## config.mk

```make
export PLATFORM = asap7
export DESIGN_NAME = reaction_game_ctrl
export DESIGN_NICKNAME = d
export VERILOG_FILES = /design/src/rtl/reaction_game_ctrl.sv
export SDC_FILE = /design/constraint.sdc
export NUM_CORES = 1
export LEC_CHECK = 0
export BUFFER_PORTS_ARGS = -buffer_cell BUFx3_ASAP7_75t_R
export CAP_MARGIN = 20
export CORE_MARGIN = 1.2
export CORE_UTILIZATION = 56
export CORNER = WC
export DETAILED_ROUTE_END_ITERATION = 10
export PLACE_DENSITY = 0.81
export SLEW_MARGIN = 5
export SYNTH_ARGS = -nofsm -noshare
export SYNTH_HDL_FRONTEND = slang
export SYNTH_SLANG_ARGS = --single-unit
```

## constraint.sdc

```tcl
# times in ps, capacitances in fF
create_clock -name clk -period 600 [get_ports clk]
set_input_delay 120 -clock clk [delete_from_list [all_inputs] [get_ports clk]]
set_output_delay 120 -clock clk [all_outputs]
set_load 0.5 [all_outputs]
```

## src/rtl/reaction_game_ctrl.sv

```systemverilog
// Reaction-timer game sequencer: starting lights, random hold, ms reaction count, false-start detection.
// Optional best-time tracking is built when the REACT_BEST_EN macro is defined.
module reaction_game_ctrl #(
  parameter int N_LIGHTS   = 10,
  parameter int DELAY_BITS = 5,
  parameter int COUNT_BITS = 16,
  parameter int MAX_MS     = 9999
) (
  input  logic                  clk,
  input  logic                  rst_n,
  input  logic                  tick_ms,
  input  logic                  tick_hs,
  input  logic                  start,
  input  logic                  stop,
  input  logic [DELAY_BITS-1:0] delay_n,
  output logic                  lfsr_en,
  output logic [N_LIGHTS-1:0]   ledr,
  output logic [COUNT_BITS-1:0] react_ms,
  output logic                  result_valid,
  output logic                  false_start,
  output logic [COUNT_BITS-1:0] best_ms,
  output logic                  new_best
);

  typedef enum logic [2:0] {IDLE, LIGHTS, HOLD, GO, RESULT, FOUL} state_t;

  localparam logic [N_LIGHTS-1:0]   ALL_ON  = '1;
  localparam logic [COUNT_BITS-1:0] MAX_CNT = COUNT_BITS'(MAX_MS);

  state_t                state_q;
  logic                  start_q, stop_q;
  logic [N_LIGHTS-1:0]   ledr_q;
  logic [COUNT_BITS-1:0] react_q;
  logic                  valid_q, foul_q, lfsr_en_q;
  logic [DELAY_BITS-1:0] hold_cnt_q;

  logic                  start_edge, stop_edge;
  logic [COUNT_BITS-1:0] react_inc_d;
  logic [DELAY_BITS-1:0] hold_load_d;

  assign start_edge  = start & ~start_q;
  assign stop_edge   = stop & ~stop_q;
  assign react_inc_d = (react_q < MAX_CNT) ? react_q + COUNT_BITS'(1) : MAX_CNT;
  // A zero delay still holds for one tick so the lights never drop instantly.
  assign hold_load_d = (delay_n == '0) ? DELAY_BITS'(1) : delay_n;

  always_ff @(posedge clk or negedge rst_n) begin
    if (!rst_n) begin
      state_q    <= IDLE;
      start_q    <= 1'b1;
      stop_q     <= 1'b1;
      ledr_q     <= '0;
      react_q    <= '0;
      valid_q    <= 1'b0;
      foul_q     <= 1'b0;
      lfsr_en_q  <= 1'b1;
      hold_cnt_q <= '0;
    end else begin
      start_q <= start;
      stop_q  <= stop;
      case (state_q)
        IDLE: begin
          if (start_edge) begin
            state_q <= LIGHTS;
            ledr_q  <= '0;
            react_q <= '0;
            valid_q <= 1'b0;
            foul_q  <= 1'b0;
          end
        end
        LIGHTS: begin
          if (stop_edge) begin
            state_q <= FOUL;
            foul_q  <= 1'b1;
            react_q <= '0;
            ledr_q  <= ALL_ON;
          end else if (tick_hs) begin
            ledr_q <= {ledr_q[N_LIGHTS-2:0], 1'b1};
            if (&ledr_q[N_LIGHTS-2:0]) begin
              state_q    <= HOLD;
              hold_cnt_q <= hold_load_d;
              lfsr_en_q  <= 1'b0;
            end
          end
        end
        HOLD: begin
          // Early press beats lights-out, even on the final hold tick.
          if (stop_edge) begin
            state_q   <= FOUL;
            foul_q    <= 1'b1;
            react_q   <= '0;
            ledr_q    <= ALL_ON;
            lfsr_en_q <= 1'b1;
          end else if (tick_hs) begin
            if (hold_cnt_q == DELAY_BITS'(1)) begin
              state_q   <= GO;
              ledr_q    <= '0;
              react_q   <= '0;
              lfsr_en_q <= 1'b1;
            end else begin
              hold_cnt_q <= hold_cnt_q - DELAY_BITS'(1);
            end
          end
        end
        GO: begin
          if (stop_edge) begin
            state_q <= RESULT;
            valid_q <= 1'b1;
          end else if (tick_ms) begin
            react_q <= react_inc_d;
            if (react_inc_d == MAX_CNT) begin
              state_q <= RESULT;
              valid_q <= 1'b1;
            end
          end
        end
        RESULT: begin
          if (start_edge) begin
            state_q <= LIGHTS;
            ledr_q  <= '0;
            react_q <= '0;
            valid_q <= 1'b0;
            foul_q  <= 1'b0;
          end
        end
        FOUL: begin
          if (start_edge) begin
            state_q <= LIGHTS;
            ledr_q  <= '0;
            react_q <= '0;
            valid_q <= 1'b0;
            foul_q  <= 1'b0;
          end else if (tick_hs) begin
            ledr_q <= (ledr_q == ALL_ON) ? '0 : ALL_ON;
          end
        end
        default: state_q <= IDLE;
      endcase
    end
  end

  assign lfsr_en      = lfsr_en_q;
  assign ledr         = ledr_q;
  assign react_ms     = react_q;
  assign result_valid = valid_q;
  assign false_start  = foul_q;

`ifdef REACT_BEST_EN
  logic [COUNT_BITS-1:0] best_q;
  logic                  new_best_q;

  // Only a stopped measurement can become a best; a timeout enters RESULT at MAX_MS.
  always_ff @(posedge clk or negedge rst_n) begin
    if (!rst_n) begin
      best_q     <= MAX_CNT;
      new_best_q <= 1'b0;
    end else begin
      new_best_q <= 1'b0;
      if ((state_q == GO) && stop_edge && (react_q < best_q) && (react_q < MAX_CNT)) begin
        best_q     <= react_q;
        new_best_q <= 1'b1;
      end
    end
  end

  assign best_ms  = best_q;
  assign new_best = new_best_q;
`else
  assign best_ms  = '0;
  assign new_best = 1'b0;
`endif

endmodule

```

==> results of run 1 <==
[layer usage]
| layer | vias to the layer above | part of all wire, % | track usage (%) |
|---|---|---|---|
| M5 | 0 | 3.4 | 2.06 |
| M6 | 0 | 0 | 0 |
| M4 | 28 | 14 | 3.14 |
| M3 | 223 | 47 | 15.1 |
| M7 | - | 0 | 0 |
| M1 | 1073 | - | - |
| M2 | 1568 | 35 | 18.6 |
[sequential cells by signal, summed over array words and instances, names as in the netlist]
| signal | flops |
|---|---|
| hold_cnt_q | 5 |
| stop_q | 1 |
| start_q | 1 |
| react_ms | 14 |
| false_start | 1 |
| lfsr_en | 1 |
| result_valid | 1 |
| ledr | 10 |
| state_q | 3 |
[where the power goes]
group | switching (W) | internal [W] | total [W]
clock | 0.0000184 | 0.0000104 | 0.0000289
combinational | 0.0000827 | 0.0000766 | 0.000160
sequential | 0.0000209 | 0.0000710 | 0.0000920
[logic make-up (layout without fill, tap and decap cells)]
group | Yosys count | count (layout) | synth area share, %
other | 2 | 56 | 0.232
adders and majority gates | 1 | 1 | 0.349
and+or+nand+nor | 82 | 82 | 21.5
buffers and inverters | 83 | 92 | 13.4
DFF | 37 | 37 | 37.3
xor gates and xnor gates | 3 | 3 | 1.28
AOI/OAI and AO/OA | 88 | 88 | 25.9
[metrics by stage]
step / area, um^2 / setup slack [ps] / util [%] / hold slack (ps)
finish: 42.6 / 90.5 / 66.8 / 35.8
global route: 42.6 / 76.9 / 66.8 / 28.1
CTS: 42.6 / 91.8 / 66.8 / 34.4
detailed placement: 42.0 / 98.8 / 65.9 / 82.5
global placement: 42.0 / 106 / 65.9 / 82.7
floorplan: 40.0 / 115 / - / 77.2
[cells in the final DEF (no fill, tap or decap), types with 2 or more instances in the layout]
cell type,instances
XOR2x2,2
OAI22x1,11
AND4x1,6
AND3x1,18
NAND2x1,11
AOI22x1,2
AO21x1,30
OR2x2,6
INVx1,43
BUFx2,12
OR3x1,7
OR4x1,8
AO32x1,8
TIEHIx1,37
TIELOx1,19
OAI21x1,10
NAND3x1,3
AOI21x1,9
NOR3x1,2
OR5x1,2
AND2x2,8
NOR2x1,4
BUFx3,37
OA21x2,13
DFFASRHQNx1,37
AND5x1,2
[synth_stat cells, drive strengths merged]
cell type   n  share of area [%]
AND4        7                1.9
INV        43                5.0
TIEHI       1               0.12
AO22        1               0.35
NOR3        2               0.85
OA21       13                3.5
OR2         7                1.9
DFFASRHQN  37                 37
XOR2        2               0.85
OAI21      10                3.1
BUF        40                8.4
OR5         3               0.97
NAND2      11                2.6
OA211       1               0.31
MAJ         1               0.35
AND3       18                4.2
AND5        2               0.62
TIELO       1               0.12
AO21       30                7.0
NOR2        4               0.93
AO222       1               0.46
AO32        8                2.5
AOI22       2               0.77
AOI21       9                2.8
OR3         7                1.6
NAND3       3                1.3
AO221       1               0.43
AND2        9                2.2
OAI22      11                4.3
AOI211      1               0.46
XNOR2       1               0.43
OR4         9                2.5
[worst max path at each step]
stage,startpoint,end,depth (start not counted)
floorplan,react_ms[2],react_ms[12],8
global placement,react_ms[2],react_ms[12],6
detailed placement,react_ms[2],react_ms[12],6
CTS,react_ms[2],react_ms[12],6
global route,react_ms[1],react_ms[12],6
finish,react_ms[2],react_ms[12],6
[final cells by class]
cell class	count	share of cell area [%]
Clock buffer	8	1.37
Inverter	43	4.41
Multi-Input combinational cell	174	43.3
Sequential cell	37	32.9
Tap cell	58	3.97
Tie cell	56	5.75
Timing Repair Buffer	41	8.28
==> results.cfg, run 1 <==
[outcome]
status = finished clean

[cts]
numCtsBuffers = 5
clk_latency_ps = 79
ctsResizeCount = 0
cts_sinks = 37
root_buffer = BUFx2
cts_tree = built
postCtsHoldBufs = 0
cts_buffer_depth = 2
h-tree-depth = 2
clkTransAtPathRegs_ps = 51
cts_setup_buffers = 0

[logic_synthesis]
yosysSeqAreaShare_pct = 37.3
synthCells = 296
synth_cell_types = 40
syn-mean-instance-area_um2 = 0.127
ys_ff_latch = 37
synth_area_um2 = 37.6
ys_warn_count = 1

[timing]
grt_setup_unrepaired = no
skew_ps = 7.88
hold_viol = 0
post-route-min-period_ps = 509
setup_viol = 0
setup_tns_ps = 0
slew_headroom_pct = 44.0
finalCritPeriodShare_pct = 84.9
max_freq_mhz = 1960
worstMarginPinSlew_ps = 179
final_max_slew_viol_count = 0

[setup_path]
path_buf_inv = 0
cp_slowest_cell = DFFASRHQNx1
cp-start-kind = flop
worstSetupPathType = reg -> reg
cp_max_fo = 9
timing.rr.start = react_ms[2]
r2r_end = react_ms[12]
crit_required_ps = 675
reg2reg_depth = 6
path_common_cell = OR4x1
arrival_ps = 585
r2r_slack_ps = 91
cpPeakStageDelay_ps = 127
end_kind = flop
crit_chain = OR4x1, OR2x6, OR4x1, OR2x2, AO21x1, AO32x1
cp_top_family = simple AND/OR/NAND/NOR gates

[drt]
wirelength_m2_um = 260
final_antenna_net_count = 0
drt_iter0_drc = 111
remaining_drc_errors = 0
drtPass1Iterations = 3
dr_wl_m4_um = 105
num_vias = 2892
route.m3.wl_um = 349
drt_wl_total_um = 740
via_per_inst = 6.94
post_drt_wl_per_cell_um = 1.77

[flow_run]
cap_violations = 0

[place]
numPortBuffers = 37
dp_cells = 409
gp_congestion = 0.566
hpwl_um = 538

[floorplan]
die_x_um = 10.6
num_rows = 29
start_util_pct = 58.9
ioPinCount = 57
core_area_um2 = 63.8
die_h_um = 10.6
die_area_um2 = 112

[min_path]
min_to = stop_q
hold-path-cell-count = 1
holdCritPathClass = in -> reg
min_from = stop

[finish]
multi_input_area_um2 = 18.5
final_cells = 417
fin_nets = 369
syn2layout_area_growth_pct = 13.3
fillers = 379
regArea_um2 = 14.0
drive_above_1_share_pct = 24.5
antennaDiodeCount = 0

[power_and_ir_drop]
power.total_w = 0.000280
powerDensity_mw_per_mm2 = 6580
vdd_drop_max_mv = 1.92
cellLeakagePower_nw = 435

[global_route]
grtUsageTotal_pct = 7.95
grt_pass1_wl_um = 1180
grt.overflow.total = 0
grt_max_degree = 38
grt_pass1_vias = 2584
(Power assumes the default switching activity.)
==> run 2: changes to the inputs <==
- CORE_UTILIZATION: 56 -> 51
- PLACE_DENSITY: 0.81 -> 0.77
- clock period: 600 -> 460 ps (I/O delays scaled with it)
==> results.cfg, run 2 (synthesized netlist as in run 1, its figures left out) <==
[outcome]
status = finished clean

[cts]
cts_tree = built
root_buffer = BUFx2
cts_sinks = 37
numCtsBuffers = 5
cts_buffer_depth = 2
clkTransAtPathRegs_ps = 58
h-tree-depth = 2
clk_latency_ps = 81

[drt]
final_antenna_net_count = 0
remaining_drc_errors = 0
via_per_inst = 6.58
num_vias = 3013
post_drt_wl_per_cell_um = 1.65
drtPass1Iterations = 3
drt_wl_total_um = 757
drt_iter0_drc = 72

[finish]
regArea_um2 = 14.0
drive_above_1_share_pct = 32.6
final_cells = 458
layout_common_cells = INVx1, BUFx3, BUFx2, DFFASRHQNx1, TIEHIx1
fin_nets = 406
final_common_cell = INVx1
syn2layout_area_growth_pct = 22.6
largest_reg_flops = 14
fillers = 398
multi_input_area_um2 = 18.6
antennaDiodeCount = 0

[timing]
final_max_slew_viol_count = 0
finalCritPeriodShare_pct = 97.5
post-route-min-period_ps = 448
setup_slack_ps = 11.6
max_freq_mhz = 2230
setup_tns_ps = 0
grt_setup_unrepaired = no
hold_viol = 0
worstMarginPinSlew_ps = 171
setup_viol = 0
skew_ps = 8.59
slew_headroom_pct = 46.5

[floorplan]
die_area_um2 = 121
core_area_um2 = 71.4
ioPinCount = 57
die_x_um = 11.0
start_util_pct = 52.7
num_rows = 31
die_h_um = 11.0

[setup_path]
crit_required_ps = 515
r2r_slack_ps = 12
timing.rr.start = react_ms[0]
crit_end = state_q[2]
cp_max_fo = 5
r2r_end = state_q[2]
worstSetupPathType = reg -> reg
worstSetupStartpoint = react_ms[0]
cp-start-kind = flop
arrival_ps = 504
reg2reg_depth = 7
end_kind = flop

[place]
gp_congestion = 0.568
dpl_worst_slack_ps = 11.6
numPortBuffers = 37
dp_cells = 444
hpwl_um = 593

[power_and_ir_drop]
switching_share_pct = 41.0
p_switching_w = 0.000168
pwr-share-clk_pct = 12.2
combinationalPowerShare_pct = 61.4
seqPwrFrac_pct = 26.4
intPower_w = 0.000241
powerDensity_mw_per_mm2 = 8880
vdd_drop_max_mv = 2.72
cellLeakagePower_nw = 500
power.total_w = 0.000410

[global_route]
grt_max_degree = 38
grt_pass1_wl_um = 1280
grt.overflow.total = 0
grtUsageTotal_pct = 7.93
grt_pass1_vias = 2772

[flow_run]
cap_violations = 0

[min_path]
holdCritPathClass = in -> async
run 2: cell count changes in the layout (fill, tap and decap cells not counted), sizes merged:
cell / before / now
BUF: 49 / 85
INV: 43 / 44
run 2: routing by layer:
| layer | GRT usage [%] | share of wire (%) | wire length [um] | up-vias |
|---|---|---|---|---|
| M2 | 18.2 | 37 | 279 | 1627 |
| M6 | 0 | 0 | 0 | 0 |
| M5 | 2.52 | 3.8 | 29 | 0 |
| M4 | 2.43 | 10 | 78 | 32 |
| M1 | - | - | - | 1147 |
| M3 | 15.5 | 49 | 370 | 207 |
| M7 | 0 | 0 | 0 | - |
run 2: power groups by stage:
stage	sequential (W)	combinational, W	clock (W)
after floorplan	0.000115	0.000185	0
after global placement	0.000112	0.000237	0
after detailed placement	0.000112	0.000239	0
after CTS	0.000111	0.000243	0.0000510
after global routing	0.000110	0.000265	0.0000533
final	0.000108	0.000252	0.0000499
run 2: final cells by class:
class                   instances  area share [%]
tie cells                      56            5.31
multi-input cells             174            40.3
clock inverters                 1           0.190
repair buffers                 78            14.1
flip-flops and latches         37            30.4
well taps                      62            3.92
clock buffers                   7            1.67
inverters                      43            4.11
run 2: how the worst min path moves through the flow:
stage,to,slack [ps],cells past startpoint
CTS,start_q,2,1
global route,stop_q,23,2
finish,ledr[0],26,1
global placement,ledr[9],84,1
detailed placement,ledr[9],85,1
floorplan,lfsr_en,49,0
run 2: metrics by stage:
step                hold WS [ps]  cell area, um^2  util, %
finish                      26.4             46.1     64.6
global route                22.9             46.1     64.6
CTS                         2.35             45.7     64.0
detailed placement          85.5             44.6     62.5
global placement            83.8             44.6     62.5
floorplan                   49.2             40.1        -
run 2: worst max-delay path, stage by stage, from the launching register on:
cell         delay (ps)
DFFASRHQNx1         102
BUFx3                40
INVx1                20
OR5x2                80
OR5x1                78
AOI21x1              29
OR2x2                41
AO22x1               33
run 2: what timing repair did:
action / in CTS / in global routing
gates resized for setup: 1 / 2
setup endpoints to repair: 1 / 15
hold buffers: 1 / 1
setup buffers: 1 / 3
pin swaps: 0 / 1
endpoints found under the hold margin: 1 / 1
==> run 3: changes to the inputs <==
- CELL_PAD_IN_SITES_DETAIL_PLACEMENT: unset -> 1
- CELL_PAD_IN_SITES_GLOBAL_PLACEMENT: unset -> 1
- CORE_UTILIZATION: 51 -> 40
- PLACE_DENSITY: 0.77 -> 0.78
==> results.cfg, run 3 (synthesized netlist as in run 1, its figures left out) <==
[global_route]
grtUsageTotal_pct = 7.08
grt_max_degree = 38
grt.overflow.total = 0
grt_pass1_wl_um = 1400
grt_pass1_vias = 2960

[drt]
final_antenna_net_count = 0
num_vias = 3036
via_per_inst = 6.43
drtPass1Iterations = 3
remaining_drc_errors = 0
route.m3.wl_um = 434
drt_iter0_drc = 93
wirelength_m2_um = 330
dr_wl_m4_um = 63
post_drt_wl_per_cell_um = 1.83
drt_wl_total_um = 865

[floorplan]
ioPinCount = 57
num_rows = 35
die_x_um = 12.1
core_area_um2 = 90.8
die_area_um2 = 146
die_h_um = 12.1
start_util_pct = 41.4

[outcome]
status = finished clean

[finish]
final_cells = 472
largest_reg_flops = 14
syn2layout_area_growth_pct = 23.5
final_common_cell = BUFx2
fillers = 700
fin_nets = 412
layout_common_cells = BUFx2, INVx1, BUFx3, DFFASRHQNx1, TIEHIx1
regArea_um2 = 14.0
multi_input_area_um2 = 18.7
antennaDiodeCount = 0
drive_above_1_share_pct = 33.1

[timing]
slew_headroom_pct = 43.1
setup_tns_ps = 0
worstMarginPinSlew_ps = 182
setup_viol = 0
final_max_slew_viol_count = 0
grt_setup_unrepaired = yes
finalCritPeriodShare_pct = 98.6
skew_ps = 11.1
max_freq_mhz = 2200
post-route-min-period_ps = 454
hold_viol = 0

[cts]
cts_sinks = 37
cts_tree = built
root_buffer = BUFx2
cts_buffer_depth = 2
clkTransAtPathRegs_ps = 62
h-tree-depth = 2
numCtsBuffers = 5
clk_latency_ps = 83

[place]
hpwl_um = 662
gp_congestion = 0.558
numPortBuffers = 37
dp_cells = 454

[power_and_ir_drop]
seqPwrFrac_pct = 27.1
pwr-share-clk_pct = 9.9
power.total_w = 0.000401
p_switching_w = 0.000173
powerDensity_mw_per_mm2 = 8630
cellLeakagePower_nw = 500
switching_share_pct = 43.2
combinationalPowerShare_pct = 62.9
intPower_w = 0.000227
vdd_drop_max_mv = 2.29

[setup_path]
arrival_ps = 506
crit_required_ps = 513
cp_max_fo = 7
cp-start-kind = flop
end_kind = flop
worstSetupPathType = reg -> reg

[min_path]
holdCritPathClass = in -> async

[flow_run]
cap_violations = 0
[run 3: changes by cell type in the layout (fill, tap and decap cells not counted)]
cell	change
AO221x1	+1
BUFx10	-2
BUFx2	+6
BUFx3	+1
BUFx6f	-2
INVx3	+1
INVx5	+1
NAND2x1	+1
NAND2x2	-1
[run 3: final cells by class]
cell class,count,area share (%)
clock buffers,5,0.784
clock inverters,3,0.565
inverters,43,4.08
multi-input cells,175,40.2
flip-flops and latches,37,30.2
well taps,70,4.39
tie cells,56,5.27
repair buffers,83,14.5
[run 3: per-stage QoR]
step	hold WS (ps)	util [%]	setup WS, ps	area, um^2
2_1_floorplan	49.2	-	-20.5	40.1
3_3_place_gp	84.4	49.5	16.8	44.9
3_5_place_dp	84.7	49.5	6.06	44.9
4_1_cts	21.7	50.6	0.137	45.9
5_1_grt	18.3	51.2	-6.96	46.5
6_report	23.2	51.2	6.47	46.5
[run 3: worst paths after layout]
| check | start | to | slack (ps) | cells after the start |
|---|---|---|---|---|
| max | react_ms[2] | state_q[2] | 6 | 6 |
| min | rst_n | ledr[6] | 23 | 1 |
| max in group asynchronous | rst_n | stop_q | 339 | 1 |
| max reg2reg | react_ms[2] | state_q[2] | 6 | 6 |
| min in group clk | stop | stop_q | 25 | 2 |
| min reg2reg | lfsr_en | lfsr_en | 83 | 1 |
[run 3: routing by layer]
metal | global-route usage, % | part of all wire (%) | up-vias
M7 | 0 | 0 | -
M6 | 0 | 0 | 0
M5 | 2.13 | 4.3 | 0
M4 | 1.78 | 7.3 | 42
M3 | 14.7 | 50 | 154
M2 | 15.7 | 38 | 1677
M1 | - | - | 1163
[run 3: timing repair]
| action | in CTS | in global routing |
|---|---|---|
| pin swaps | 1 | 3 |
| resized for setup | 1 | 1 |
| cloned | 0 | 1 |
| hold endpoints to repair | 2 | 0 |
| endpoints found under the setup margin | 4 | 14 |
| setup buffers | 3 | 4 |
| hold buffers | 2 | 0 |
[run 3: critical path, cell delays in order (launching register included)]
cell and delay, ps:
DFFASRHQNx1 109, OR4x2 93, OA21x2 44, OR5x1 75, AOI21x1 26, OR2x2 41
AO22x1 34
[run 3: power by group through the flow]
stage          clock network (W)  registers (W)  logic [W]
2_1_floorplan                  0       0.000115   0.000185
3_3_place_gp                   0       0.000111   0.000239
3_5_place_dp                   0       0.000111   0.000242
4_1_cts                0.0000409       0.000109   0.000245
5_1_grt                0.0000426       0.000110   0.000267
6_report               0.0000398       0.000109   0.000252
